[src/rtl/sbox_share_ctrl_if.sv]
// rtl/sbox_share_ctrl_if.sv - request/response bundle between round control and the S-box share controller
// The requester side (round control / key schedule) is the master.
interface sbox_share_ctrl_if;
    logic         st_req_valid;
    logic         st_req_ready;
    logic [127:0] st_req_data;
    logic         st_rsp_valid;
    logic [127:0] st_rsp_data;
    logic         ks_req_valid;
    logic         ks_req_ready;
    logic [31:0]  ks_req_data;
    logic         ks_rsp_valid;
    logic [31:0]  ks_rsp_data;

    modport master (
        output st_req_valid, st_req_data, ks_req_valid, ks_req_data,
        input  st_req_ready, st_rsp_valid, st_rsp_data,
        input  ks_req_ready, ks_rsp_valid, ks_rsp_data
    );

    modport slave (
        input  st_req_valid, st_req_data, ks_req_valid, ks_req_data,
        output st_req_ready, st_rsp_valid, st_rsp_data,
        output ks_req_ready, ks_rsp_valid, ks_rsp_data
    );
endinterface

[src/rtl/sbox_share_ctrl.sv]
// rtl/sbox_share_ctrl.sv - arbitrates SubBytes/SubWord jobs onto a shared LANES-wide S-box lookup
// Jobs are sliced into beats of LANES bytes; results are merged into a work buffer.
module sbox_share_ctrl #(
    parameter int LANES = 4
) (
    input  logic                 clk,
    input  logic                 resetn,
    sbox_share_ctrl_if.slave     bus,
    output logic                 sb_en,
    output logic [8*LANES-1:0]   sb_in,
    input  logic [8*LANES-1:0]   sb_out,
    output logic                 busy
);

    localparam int N_ST = 16 / LANES;
    localparam int N_KS = (LANES >= 4) ? 1 : 4 / LANES;

    localparam logic [2:0] S_IDLE    = 3'd0;
    localparam logic [2:0] S_RUN_ST  = 3'd1;
    localparam logic [2:0] S_RUN_KS  = 3'd2;
    localparam logic [2:0] S_RESP_ST = 3'd3;
    localparam logic [2:0] S_RESP_KS = 3'd4;

    logic [2:0]   state_q, state_d;
    logic [3:0]   beat_q, beat_d;
    logic         last_grant_q, last_grant_d;   // 1 = key schedule
    logic [127:0] job_q, job_d;
    logic [127:0] work_q, work_d;
    logic [127:0] st_out_q, st_out_d;
    logic [31:0]  ks_out_q, ks_out_d;

    logic idle, run_st, run_ks, last_beat;
    logic st_ready, ks_ready;

    assign idle   = (state_q == S_IDLE);
    assign run_st = (state_q == S_RUN_ST);
    assign run_ks = (state_q == S_RUN_KS);
    assign last_beat = run_st ? (beat_q == 4'(N_ST - 1)) : (beat_q == 4'(N_KS - 1));

    // Gated by resetn so the readys also read 0 while reset is held.
    assign st_ready = resetn & idle & bus.st_req_valid & (~bus.ks_req_valid | last_grant_q);
    assign ks_ready = resetn & idle & bus.ks_req_valid & (~bus.st_req_valid | ~last_grant_q);

    always_comb begin
        state_d      = state_q;
        beat_d       = beat_q;
        last_grant_d = last_grant_q;
        job_d        = job_q;
        work_d       = work_q;
        st_out_d     = st_out_q;
        ks_out_d     = ks_out_q;
        sb_in        = '0;

        // Key-schedule words only fill lanes 0..3; wider lanes stay at 0x00.
        for (int l = 0; l < LANES; l++) begin
            if (run_st || (run_ks && l < 4)) begin
                sb_in[8*l +: 8] = job_q[8*(int'(beat_q)*LANES + l) +: 8];
                work_d[8*(int'(beat_q)*LANES + l) +: 8] = sb_out[8*l +: 8];
            end
        end

        case (state_q)
            S_IDLE: begin
                if (st_ready) begin
                    state_d      = S_RUN_ST;
                    job_d        = bus.st_req_data;
                    beat_d       = 4'd0;
                    last_grant_d = 1'b0;
                end else if (ks_ready) begin
                    state_d      = S_RUN_KS;
                    job_d        = {96'd0, bus.ks_req_data};
                    beat_d       = 4'd0;
                    last_grant_d = 1'b1;
                end
            end
            S_RUN_ST: begin
                beat_d = beat_q + 4'd1;
                if (last_beat) begin
                    state_d  = S_RESP_ST;
                    st_out_d = work_d;
                end
            end
            S_RUN_KS: begin
                beat_d = beat_q + 4'd1;
                if (last_beat) begin
                    state_d  = S_RESP_KS;
                    ks_out_d = work_d[31:0];
                end
            end
            default: state_d = S_IDLE;
        endcase
    end

    always_ff @(posedge clk or negedge resetn) begin
        if (!resetn) begin
            state_q      <= S_IDLE;
            beat_q       <= 4'd0;
            last_grant_q <= 1'b1;
            job_q        <= '0;
            work_q       <= '0;
            st_out_q     <= '0;
            ks_out_q     <= '0;
        end else begin
            state_q      <= state_d;
            beat_q       <= beat_d;
            last_grant_q <= last_grant_d;
            job_q        <= job_d;
            work_q       <= work_d;
            st_out_q     <= st_out_d;
            ks_out_q     <= ks_out_d;
        end
    end

    assign bus.st_req_ready = st_ready;
    assign bus.ks_req_ready = ks_ready;
    assign bus.st_rsp_valid = (state_q == S_RESP_ST);
    assign bus.ks_rsp_valid = (state_q == S_RESP_KS);
    assign bus.st_rsp_data  = st_out_q;
    assign bus.ks_rsp_data  = ks_out_q;
    assign sb_en            = run_st | run_ks;
    assign busy             = ~idle;

endmodule

[src/flat_wrapper.sv]
// flat-port wrapper written by rule: the top's interface ports become plain ports
module sbox_share_ctrl_flat 
#(
    parameter int LANES = 4
)
  (clk, resetn, sb_en, sb_in, sb_out, busy, bus_st_req_valid, bus_st_req_data, bus_ks_req_valid, bus_ks_req_data, bus_st_req_ready, bus_st_rsp_valid, bus_st_rsp_data, bus_ks_req_ready, bus_ks_rsp_valid, bus_ks_rsp_data);
  sbox_share_ctrl_if bus_i ();
  input  logic clk;
  input  logic resetn;
  output logic sb_en;
  output logic [8*LANES-1:0] sb_in;
  input  logic [8*LANES-1:0] sb_out;
  output logic busy;
  input wire logic [$bits(bus_i.st_req_valid)-1:0] bus_st_req_valid;
  input wire logic [$bits(bus_i.st_req_data)-1:0] bus_st_req_data;
  input wire logic [$bits(bus_i.ks_req_valid)-1:0] bus_ks_req_valid;
  input wire logic [$bits(bus_i.ks_req_data)-1:0] bus_ks_req_data;
  output wire logic [$bits(bus_i.st_req_ready)-1:0] bus_st_req_ready;
  output wire logic [$bits(bus_i.st_rsp_valid)-1:0] bus_st_rsp_valid;
  output wire logic [$bits(bus_i.st_rsp_data)-1:0] bus_st_rsp_data;
  output wire logic [$bits(bus_i.ks_req_ready)-1:0] bus_ks_req_ready;
  output wire logic [$bits(bus_i.ks_rsp_valid)-1:0] bus_ks_rsp_valid;
  output wire logic [$bits(bus_i.ks_rsp_data)-1:0] bus_ks_rsp_data;
  assign bus_i.st_req_valid = bus_st_req_valid;
  assign bus_i.st_req_data = bus_st_req_data;
  assign bus_i.ks_req_valid = bus_ks_req_valid;
  assign bus_i.ks_req_data = bus_ks_req_data;
  assign bus_st_req_ready = bus_i.st_req_ready;
  assign bus_st_rsp_valid = bus_i.st_rsp_valid;
  assign bus_st_rsp_data = bus_i.st_rsp_data;
  assign bus_ks_req_ready = bus_i.ks_req_ready;
  assign bus_ks_rsp_valid = bus_i.ks_rsp_valid;
  assign bus_ks_rsp_data = bus_i.ks_rsp_data;
  sbox_share_ctrl #(.LANES(LANES)) u_core (.clk(clk), .resetn(resetn), .bus(bus_i), .sb_en(sb_en), .sb_in(sb_in), .sb_out(sb_out), .busy(busy));
endmodule
[config.mk]
export PLATFORM = asap7
export DESIGN_NAME = sbox_share_ctrl_flat
export DESIGN_NICKNAME = d
export VERILOG_FILES = /design/src/rtl/sbox_share_ctrl_if.sv /design/src/rtl/sbox_share_ctrl.sv /design/src/flat_wrapper.sv
export SDC_FILE = /design/constraint.sdc
export NUM_CORES = 1
export LEC_CHECK = 0
export BUFFER_PORTS_ARGS = -buffer_cell BUFx4_ASAP7_75t_R
export CAP_MARGIN = 20
export CORE_MARGIN = 1.2
export CORE_UTILIZATION = 24
export CORNER = BC
export CTS_CLUSTER_SIZE = 12
export DETAILED_ROUTE_END_ITERATION = 6
export GPL_TIMING_DRIVEN = 0
export PLACE_DENSITY = 0.51
export REMOVE_ABC_BUFFERS = 1
export SYNTH_ARGS = -nofsm -noshare
export SYNTH_HDL_FRONTEND = slang
export SYNTH_SLANG_ARGS = --single-unit
[constraint.sdc]
# times in ps, capacitances in fF
create_clock -name clk -period 190 [get_ports clk]
set_input_delay 19 -clock clk [delete_from_list [all_inputs] [get_ports clk]]
set_output_delay 19 -clock clk [all_outputs]
set_load 0.5 [all_outputs]
==> results of run 1 <==
[where the power goes]
| group | internal [uW] | switching, uW |
|---|---|---|
| Combinational | 6710 | 4670 |
| Clock | 1770 | 1280 |
| Sequential | 5370 | 918 |
| Total | 13900 | 6870 |
[through the flow]
stage,utilization [%],setup TNS [ps],std cells
2_1_floorplan,-,-189376,2026
3_3_place_gp,29.43,-331145,2725
3_5_place_dp,30.26,-61998,2754
4_1_cts,37.28,-20131,3495
5_1_grt,40.32,-26949,3723
6_report,40.32,-23754,3723
[path summary, 6_finish.rpt]
| kind | endpoint | cells after the start |
|---|---|---|
| min in group asynchronous | u_core.job_q[71]$_DFFE_PN0P_ | 5 |
| worst min-delay path | u_core.job_q[0]$_DFFE_PN0P_ | 6 |
| max in group asynchronous | u_core.bus.st_rsp_data[53]$_DFFE_PN0P_ | 7 |
| worst max register to register | u_core.bus.ks_rsp_data[20]$_DFFE_PN0P_ | 12 |
| worst max-delay path | sb_in[12] | 8 |
| worst min register to register | u_core.job_q[0]$_DFFE_PN0P_ | 1 |
[worst max-delay path: cells and delay by family (launching register included)]
family | cells | cell delay, ps
compound gates | 2 | 44
buf+inv | 5 | 79
flops | 1 | 46
simple gates | 1 | 7
[cells in the final DEF (no fill, tap or decap), drive strengths merged]
cell type / Yosys / layout
BUF: 123 / 1370
DFFASRHQN: 392 / 392
TIEHI: 1 / 392
INV: 298 / 300
OA21: 214 / 214
NAND2: 211 / 212
AO21: 104 / 104
OA211: 96 / 96
AO22: 96 / 96
NOR2: 70 / 73
OR2: 48 / 53
AND2: 41 / 41
AOI21: 32 / 32
OR3: 10 / 10
AND3: 9 / 10
NAND3: 2 / 6
AND4: 3 / 5
AND5: 2 / 3
XOR2: 2 / 2
CKINVDC: 0 / 2
OAI21: 1 / 1
AO211: 1 / 1
XNOR2: 1 / 1
OAI22: 1 / 1
[timing repair]
item / in CTS / in global routing
gates resized for setup: 197 / 280
hold buffers: 583 / 112
pin swaps: 28 / 69
setup buffers: 73 / 87
gates cloned: 42 / 45
setup endpoints to repair: 430 / 425
endpoints found under the hold margin: 424 / 82
[kinds of logic after synthesis]
| family | share of synthesized area, % |
|---|---|
| compound gates | 22.26 |
| xor+xnor | 0.1806 |
| buf+inv | 8.654 |
| flops | 55.79 |
| other cells | 0.01642 |
| simple gates | 13.10 |
[area by class of cell]
| type | instances | area, um2 |
|---|---|---|
| multi-input combinational | 961 | 106.8 |
| fill | 4778 | 654.0 |
| inverter | 298 | 13.47 |
| clock inverter | 3 | 0.6707 |
| tap | 306 | 8.923 |
| clock buffer | 40 | 11.81 |
| sequential | 392 | 148.6 |
| timing repair inverter | 1 | 0.07290 |
| tie | 392 | 17.15 |
| timing repair buffer | 1330 | 134.3 |
[metal layers]
metal  GRT usage (%)  up-vias  part of all wire (%)
M1                 -     8570                     -
M2             19.58    13740                    38
M3             16.27     1765                    48
M4             3.808      221                    12
M5             1.489        6                   2.6
M6                 0        0                  0.15
M7                 0        -                     0
[registers in the layout (all words and copies together), names as in the netlist]
| name | flops |
|---|---|
| u_core.work_q | 96 |
| u_core.job_q | 128 |
| u_core.state_q | 3 |
| u_core.beat_q | 4 |
| u_core.last_grant_q | 1 |
| u_core.bus.st_rsp_data | 128 |
| u_core.bus.ks_rsp_data | 32 |
==> flow_summary_export.csv, run 1 <==
group,metric,value,unit
outcome,status,"finished with violations",
outcome,violations,"setup timing",
critical_path,slowest_delay,46,ps
critical_path,cp.required,171,ps
timing,worstMarginPinSlew,298.8,ps
routing,drcViolationCount,0,
global_route,grt_pass1_vias,21030,
routing,post_drt_via_cell_ratio,6.529,
timing,rsz0062_at_grt,"yes",
routing,wl_m2,3.825,mm
layout,antenna_cells,0,
synth,yosysUniqueCellTypes,29,
routing,ant_nets,0,
placed_design,dp_slack,-290.8,ps
die,initial_core_util,24.31,%
critical_path,cpMostUsedCell,"BUFx12f",
routing,wl,10.12,mm
synth,syn_area,266.4,um2
routing,drtIter0Drc,372,
pwr,ir_drop,14920,uV
run,maxCapViolCount,0,
clock_tree,cts_tree,"done",
timing,fmax,3611,MHz
critical_path,crit_path_end_kind,"output pin",
critical_path,critPathArrivalTime,258,ps
global_route,gr-total-overflow,0,
global_route,grt_max_degree,131,
synth,syn_area_per_cell,0.1515,um2
global_route,grtUsageTotal,8.391,%
pwr,powerDensity,46910,mW/mm2
placed_design,port_buffers,393,
timing,period_minus_slack,276.9,ps
die,io_pins,394,
critical_path,setup.worst_path.start,"u_core.beat_q[0]$_DFFE_PN0P_",
clock_tree,clock_sinks,392,
timing,whs,5.432,ps
placed_design,dpl.hpwl,5.130,mm
die,die_h,35.71,um
critical_path,crit_chain,"BUFx12 -> BUFx16f -> BUFx12f -> BUFx12f -> NAND2x1 -> OA211x2 -> OA21x2 -> BUFx6f",
layout,drive_above_1_share,57.39,%
synth,netlist.area_leader.share,55.79,%
timing,slew_headroom,6.614,%
global_route,grt_pass1_wl,13.17,mm
clock_tree,clk_pin_slew,10,ps
critical_path,worstSetupPathType,"flip-flop to output pin",
die,rows,122,
clock_tree,htreeDepth,2,
timing,maxSlewViolCount,0,
clock_tree,clockBufferDepth,3,
pwr,p_leak,0.2620,uW
routing,num_vias,24310,
routing,wl_per_cell,2.719,um
worst_hold_path,hp-start,"bus_st_req_data[0]",
timing,skew,7.389,ps
synth,ys.flop_type,"DFFASRHQNx1",
synth,synth_seq_area_share,55.79,%
routing,wl_m3,4.812,mm
pwr,p_total,20720,uW
clock_tree,numCtsBuffers,38,
synth,ys_ff_latch,392,
placed_design,gp_congestion,0.5388,
clock_tree,root_buffer,"BUFx8",
layout,syn2layout_area_growth,65.84,%
layout,stdcell_area,441.7,um2
synth,synthArstFlopShare,100.0,%
critical_path,rrSetupSlack,-81,ps
synth,yosysTopAreaCell,"DFFASRHQNx1",
synth,yosysWarnings,1,
routing,first_pass_iters,4,
routing,m4_length,1.207,mm
synth,synthTopCellsByArea,"DFFASRHQNx1 56%, OA21x2 8.2%, NAND2x1 6.9%",
critical_path,slowest_stage,"DFFASRHQNx1",
synth,synth.most_common_cell,"DFFASRHQNx1",
worst_hold_path,worstHoldPathType,"input port to flip-flop",
timing,setup-violations-final,426,
clock_tree,insertion_delay,74,ps
die,dieArea,0.001275,mm2
die,core_area,0.001096,mm2
timing,setup_slack,-86.90,ps
timing,final-hold-violation-count,0,
synth,netlist_top_cells_count,"392 x DFFASRHQNx1, 297 x INVx1, 214 x OA21x2",
critical_path,critPathLaunchType,"flip-flop",
timing,fin_crit_sh,145.7,%
critical_path,cp_max_fo,7,
synth,syn_inst,1758,
die,die_x,35.71,um
critical_path,reg2reg_from,"u_core.beat_q[0]$_DFFE_PN0P_",
placed_design,place_area,331.6,um2
layout,finalNetCount,3610,
No activity file was read; power rests on OpenSTA's default activity.
==> run 2, diff against run 1 <==
- SKIP_CTS_REPAIR_TIMING: default -> 1
==> flow_summary_export.csv, run 2 (same netlist as run 1, synthesis figures left out) <==
group,metric,value,unit
global_route,grt_pass1_wl,10.68,mm
layout,layout_common_cells,"587 x BUFx2, 392 x DFFASRHQNx1, 392 x TIEHIx1, 373 x BUFx4, 294 x INVx1",
routing,wl_per_cell,2.532,um
global_route,grt_pass1_vias,17120,
timing,fmax,3541,MHz
layout,finalNetCount,3407,
timing,setup_slack,-92.44,ps
critical_path,cpMostUsedCell,"BUFx3",
timing,setup_tns,-26522,ps
critical_path,slowest_delay,55,ps
die,initial_core_util,24.31,%
routing,wl_m2,3.527,mm
critical_path,crit_family,"simple AND/OR/NAND/NOR gates",
outcome,status,"finished with violations",
clock_tree,clockBufferDepth,3,
critical_path,critPathArrivalTime,340,ps
timing,whs,-11.00,ps
timing,rsz0062_at_grt,"yes",
routing,ant_nets,0,
timing,worstMarginPinSlew,290.7,ps
clock_tree,clk_pin_slew,10,ps
routing,drtIter0Drc,427,
layout,n_fill_cell,4892,
worst_hold_path,worstHoldPathType,"input port to flip-flop",
timing,maxSlewViolCount,0,
die,io_pins,394,
critical_path,reg2reg_depth,10,
global_route,grt_max_degree,131,
run,maxCapViolCount,0,
timing,skew,7.260,ps
pwr,p_total,19300,uW
critical_path,crit_path_end_kind,"flip-flop",
routing,m4_length,1.045,mm
placed_design,gp_congestion,0.5388,
routing,first_pass_iters,4,
die,rows,122,
timing,fin_crit_sh,148.7,%
critical_path,crit_buf_inv,5,
clock_tree,cts_tree,"done",
die,dieArea,0.001275,mm2
routing,num_vias,22550,
die,core_area,0.001096,mm2
critical_path,cp_max_fo,11,
pwr,p_leak,0.2244,uW
global_route,grtUsageTotal,6.757,%
critical_path,slowest_stage,"DFFASRHQNx1",
clock_tree,root_buffer,"BUFx8",
die,die_h,35.71,um
clock_tree,numCtsBuffers,38,
critical_path,cp.depth,10,
routing,post_drt_via_cell_ratio,6.406,
critical_path,critPathLaunchType,"flip-flop",
critical_path,worstSetupPathType,"flip-flop to flip-flop",
clock_tree,htreeDepth,2,
clock_tree,insertion_delay,74,ps
die,die_x,35.71,um
outcome,violations,"hold timing, setup timing",
pwr,ir_drop,13200,uV
worst_hold_path,whs_path_depth,4,
routing,wl_m3,4.068,mm
timing,setup-violations-final,428,
critical_path,cp.required,248,ps
global_route,gr-total-overflow,0,
critical_path,crit_chain,"XOR2x2 -> AND3x4 -> BUFx6f -> BUFx6f -> BUFx3 -> BUFx3 -> BUFx3 -> NAND3x1 -> NAND2x1 -> OA21x2",
layout,antenna_cells,0,
layout,syn2layout_area_growth,53.66,%
clock_tree,clock_sinks,392,
routing,wl,8.913,mm
placed_design,dpl.hpwl,5.130,mm
routing,drcViolationCount,0,
timing,slew_headroom,9.143,%
pwr,powerDensity,47160,mW/mm2
placed_design,port_buffers,393,
timing,period_minus_slack,282.4,ps
layout,drive_above_1_share,51.31,%
timing,final-hold-violation-count,38,
layout,final_common_cell,"BUFx2",
## run 2: cell types whose count changed in the layout (fill, tap and decap cells not counted), moves of 11 or more
cell | previous run | this run
BUFx2 | 696 | 587
NAND2x1 | 136 | 196
NAND2x2 | 76 | 16
BUFx12f | 63 | 22
NOR2x2 | 43 | 11
BUFx6f | 81 | 52
NOR2x1 | 30 | 59
AO22x1 | 79 | 96
AO22x2 | 17 | 0
AND2x2 | 26 | 41
AND2x4 | 15 | 0
BUFx4f | 15 | 4
## run 2: layout make-up
class                      count  area, um2  area share [%]
inverter                     298      13.17           3.217
clock buffer                  40      11.81           2.885
clock inverter                 3     0.6707          0.1639
tie                          392      17.15           4.189
sequential                   392      148.6           36.31
tap                          306      8.923           2.180
multi-input combinational    954      99.26           24.25
timing repair buffer        1135      109.7           26.81
## run 2: worst register-to-register path, stage delays in order, from the launching register on
cell and delay [ps]:
DFFASRHQNx1 55, XOR2x2 35, AND3x4 32, BUFx6f 23
BUFx6f 12, BUFx3 13, BUFx3 12, BUFx3 14
NAND3x1 32, NAND2x1 20, OA21x2 18
## run 2: per-stage QoR
stage	hold slack, ps	util, %	setup WS (ps)	instances	cell area (um2)
6_report	-11.00	37.36	-92.44	3520	409.3
2_1_floorplan	-6.792	-	-799.3	2026	273.5
3_5_place_dp	23.18	30.26	-290.8	2754	331.6
5_1_grt	-16.31	37.36	-100.4	3520	409.3
4_1_cts	-62.10	31.40	-294.8	2797	344.1
3_3_place_gp	39.97	29.43	-991.1	2725	322.5
## run 2: layer usage
layer  vias up  global-route usage [%]
M7           -                       0
M6           0                       0
M5           4                   1.511
M4         220                   4.030
M3        1466                   12.19
M2       12700                   15.69
M1        8158                       -
## run 2: where the power goes
part | internal [uW] | switching (uW)
combinational | 5870 | 4210
sequential | 5370 | 806
clock | 1770 | 1270
total | 13000 | 6280
## run 2: final timing paths
| path | start | endpoint | slack [ps] |
|---|---|---|---|
| min reg2reg | u_core.job_q[0]$_DFFE_PN0P_ | u_core.job_q[0]$_DFFE_PN0P_ | 41 |
| min in group asynchronous | resetn | u_core.work_q[82]$_DFF_PN0_ | 10 |
| max reg2reg | u_core.state_q[1]$_DFFE_PN0P_ | u_core.work_q[50]$_DFF_PN0_ | -92 |
| min | bus_st_req_data[43] | u_core.job_q[43]$_DFFE_PN0P_ | -11 |
| max | u_core.state_q[1]$_DFFE_PN0P_ | u_core.work_q[50]$_DFF_PN0_ | -92 |
| max in group asynchronous | resetn | u_core.bus.st_rsp_data[28]$_DFFE_PN0P_ | 8 |
==> run 3, diff against run 2 <==
- ABC_CLOCK_PERIOD_IN_PS: default -> 270
- PLACE_DENSITY: 0.51 -> 0.5
- clock period: 190 -> 270 ps (I/O delays scaled with it)
==> flow_summary_export.csv, run 3 (same netlist as run 1, synthesis figures left out) <==
group,metric,value,unit
outcome,status,"finished with violations",
outcome,violations,"setup timing",
die,io_pins,394,
clock_tree,insertion_delay,74,ps
layout,layout_common_cells,"521 x BUFx2, 392 x DFFASRHQNx1, 392 x TIEHIx1, 379 x BUFx4, 295 x INVx1",
critical_path,crit_chain,"BUFx6f -> BUFx6f -> AND3x4 -> AND4x2 -> BUFx16f -> BUFx6f",
placed_design,gp_congestion,0.5394,
clock_tree,numCtsBuffers,38,
routing,first_pass_iters,6,
placed_design,port_buffers,393,
die,initial_core_util,24.31,%
clock_tree,clockBufferDepth,3,
global_route,grtUsageTotal,6.746,%
layout,syn2layout_area_growth,49.98,%
global_route,gr-total-overflow,0,
layout,n_fill_cell,4992,
routing,m4_length,1.012,mm
layout,fin_cells,3428,
global_route,grt_pass1_vias,17010,
layout,final_common_cell,"BUFx2",
timing,rsz0062_at_grt,"yes",
layout,finalNetCount,3315,
timing,worstMarginPinSlew,305.8,ps
critical_path,critPathLaunchType,"flip-flop",
layout,drive_above_1_share,50.19,%
die,dieArea,0.001275,mm2
routing,post_drt_via_cell_ratio,6.412,
routing,drtIter0Drc,424,
routing,drcViolationCount,0,
critical_path,cp.required,243,ps
critical_path,slowest_stage,"DFFASRHQNx1",
timing,setup_tns,-776.8,ps
global_route,grt_max_degree,106,
routing,wl_per_cell,2.482,um
routing,ant_nets,0,
die,core_area,0.001096,mm2
routing,wl_m2,3.416,mm
timing,setup-violations-final,87,
clock_tree,htreeDepth,2,
timing,setup_slack,-19.36,ps
timing,period_minus_slack,289.4,ps
critical_path,crit_path_end_kind,"output pin",
pwr,ir_drop,8050,uV
clock_tree,clk_pin_slew,11,ps
die,die_x,35.71,um
critical_path,worstSetupPathType,"flip-flop to output pin",
timing,slew_headroom,4.443,%
critical_path,cp_max_fo,6,
clock_tree,clock_sinks,392,
timing,final-hold-violation-count,0,
clock_tree,root_buffer,"BUFx8",
die,rows,122,
placed_design,dpl.hpwl,5.133,mm
timing,fmax,3456,MHz
routing,wl,8.508,mm
worst_hold_path,worstHoldPathType,"input port to asynchronous set/reset pin",
layout,final_core_util,36.46,%
critical_path,critPathArrivalTime,262,ps
clock_tree,cts_tree,"done",
timing,skew,6.844,ps
timing,fin_crit_sh,107.2,%
routing,num_vias,21980,
global_route,grt_pass1_wl,10.65,mm
pwr,p_leak,0.2154,uW
layout,antenna_cells,0,
critical_path,cpMostUsedCell,"BUFx6f",
pwr,powerDensity,33550,mW/mm2
die,die_h,35.71,um
timing,maxSlewViolCount,0,
placed_design,place_inst,2755,
routing,wl_m3,3.827,mm
run,maxCapViolCount,0,
timing,whs,2.707,ps
critical_path,slowest_delay,60,ps
run 3: through the flow:
step	cell area, um2	setup WS, ps	total power (uW)
final	399.5	-19.36	13400
after global routing	399.5	-27.98	13900
after CTS	344.3	-213.5	12380
after detailed placement	331.8	-205.3	10210
after global placement	322.5	-893.4	10050
after floorplan	273.5	-719.3	8243
run 3: per-layer routing:
layer / up-vias / global-route usage (%)
M2: 12460 / 15.92
M1: 7967 / -
M5: 2 / 1.739
M7: - / 0
M3: 1340 / 11.81
M4: 207 / 3.991
M6: 0 / 0
run 3: worst max-delay path: cells and delay by family (launching register included):
family | cells | cell delay (ps)
flip-flops | 1 | 60
AND/OR/NAND/NOR | 2 | 57
buffers and inverters | 4 | 64
run 3: cell type report:
class | instances | area, um2 | area share [%]
timing repair inverter | 3 | 0.3791 | 0.09489
tie | 392 | 17.15 | 4.292
multi-input combinational | 950 | 98.28 | 24.60
sequential | 392 | 148.6 | 37.20
inverter | 298 | 13.25 | 3.318
tap | 306 | 8.923 | 2.234
clock inverter | 3 | 0.6707 | 0.1679
clock buffer | 40 | 11.81 | 2.956
timing repair buffer | 1044 | 100.4 | 25.14
run 3: final timing paths:
path | start | to | slack (ps) | depth (start not counted)
setup reg to reg | u_core.beat_q[0]$_DFFE_PN0P_ | u_core.bus.st_rsp_data[29]$_DFFE_PN0P_ | -17 | 9
hold reg to reg | u_core.job_q[27]$_DFFE_PN0P_ | u_core.job_q[27]$_DFFE_PN0P_ | 41 | 1
setup / recovery | u_core.state_q[2]$_DFFE_PN0P_ | bus_st_req_ready | -19 | 6
hold / removal | resetn | u_core.beat_q[1]$_DFFE_PN0P_ | 3 | 3
max in group asynchronous | resetn | u_core.job_q[47]$_DFFE_PN0P_ | 109 | 5
min in group clk | sb_out[18] | u_core.work_q[82]$_DFF_PN0_ | 4 | 4
run 3: report_power, final:
| part | total (uW) | switching (uW) | internal, uW |
|---|---|---|---|
| Clock | 2140 | 897 | 1250 |
| Sequential | 4350 | 567 | 3780 |
| Combinational | 6910 | 2860 | 4050 |
| Total | 13400 | 4320 | 9080 |
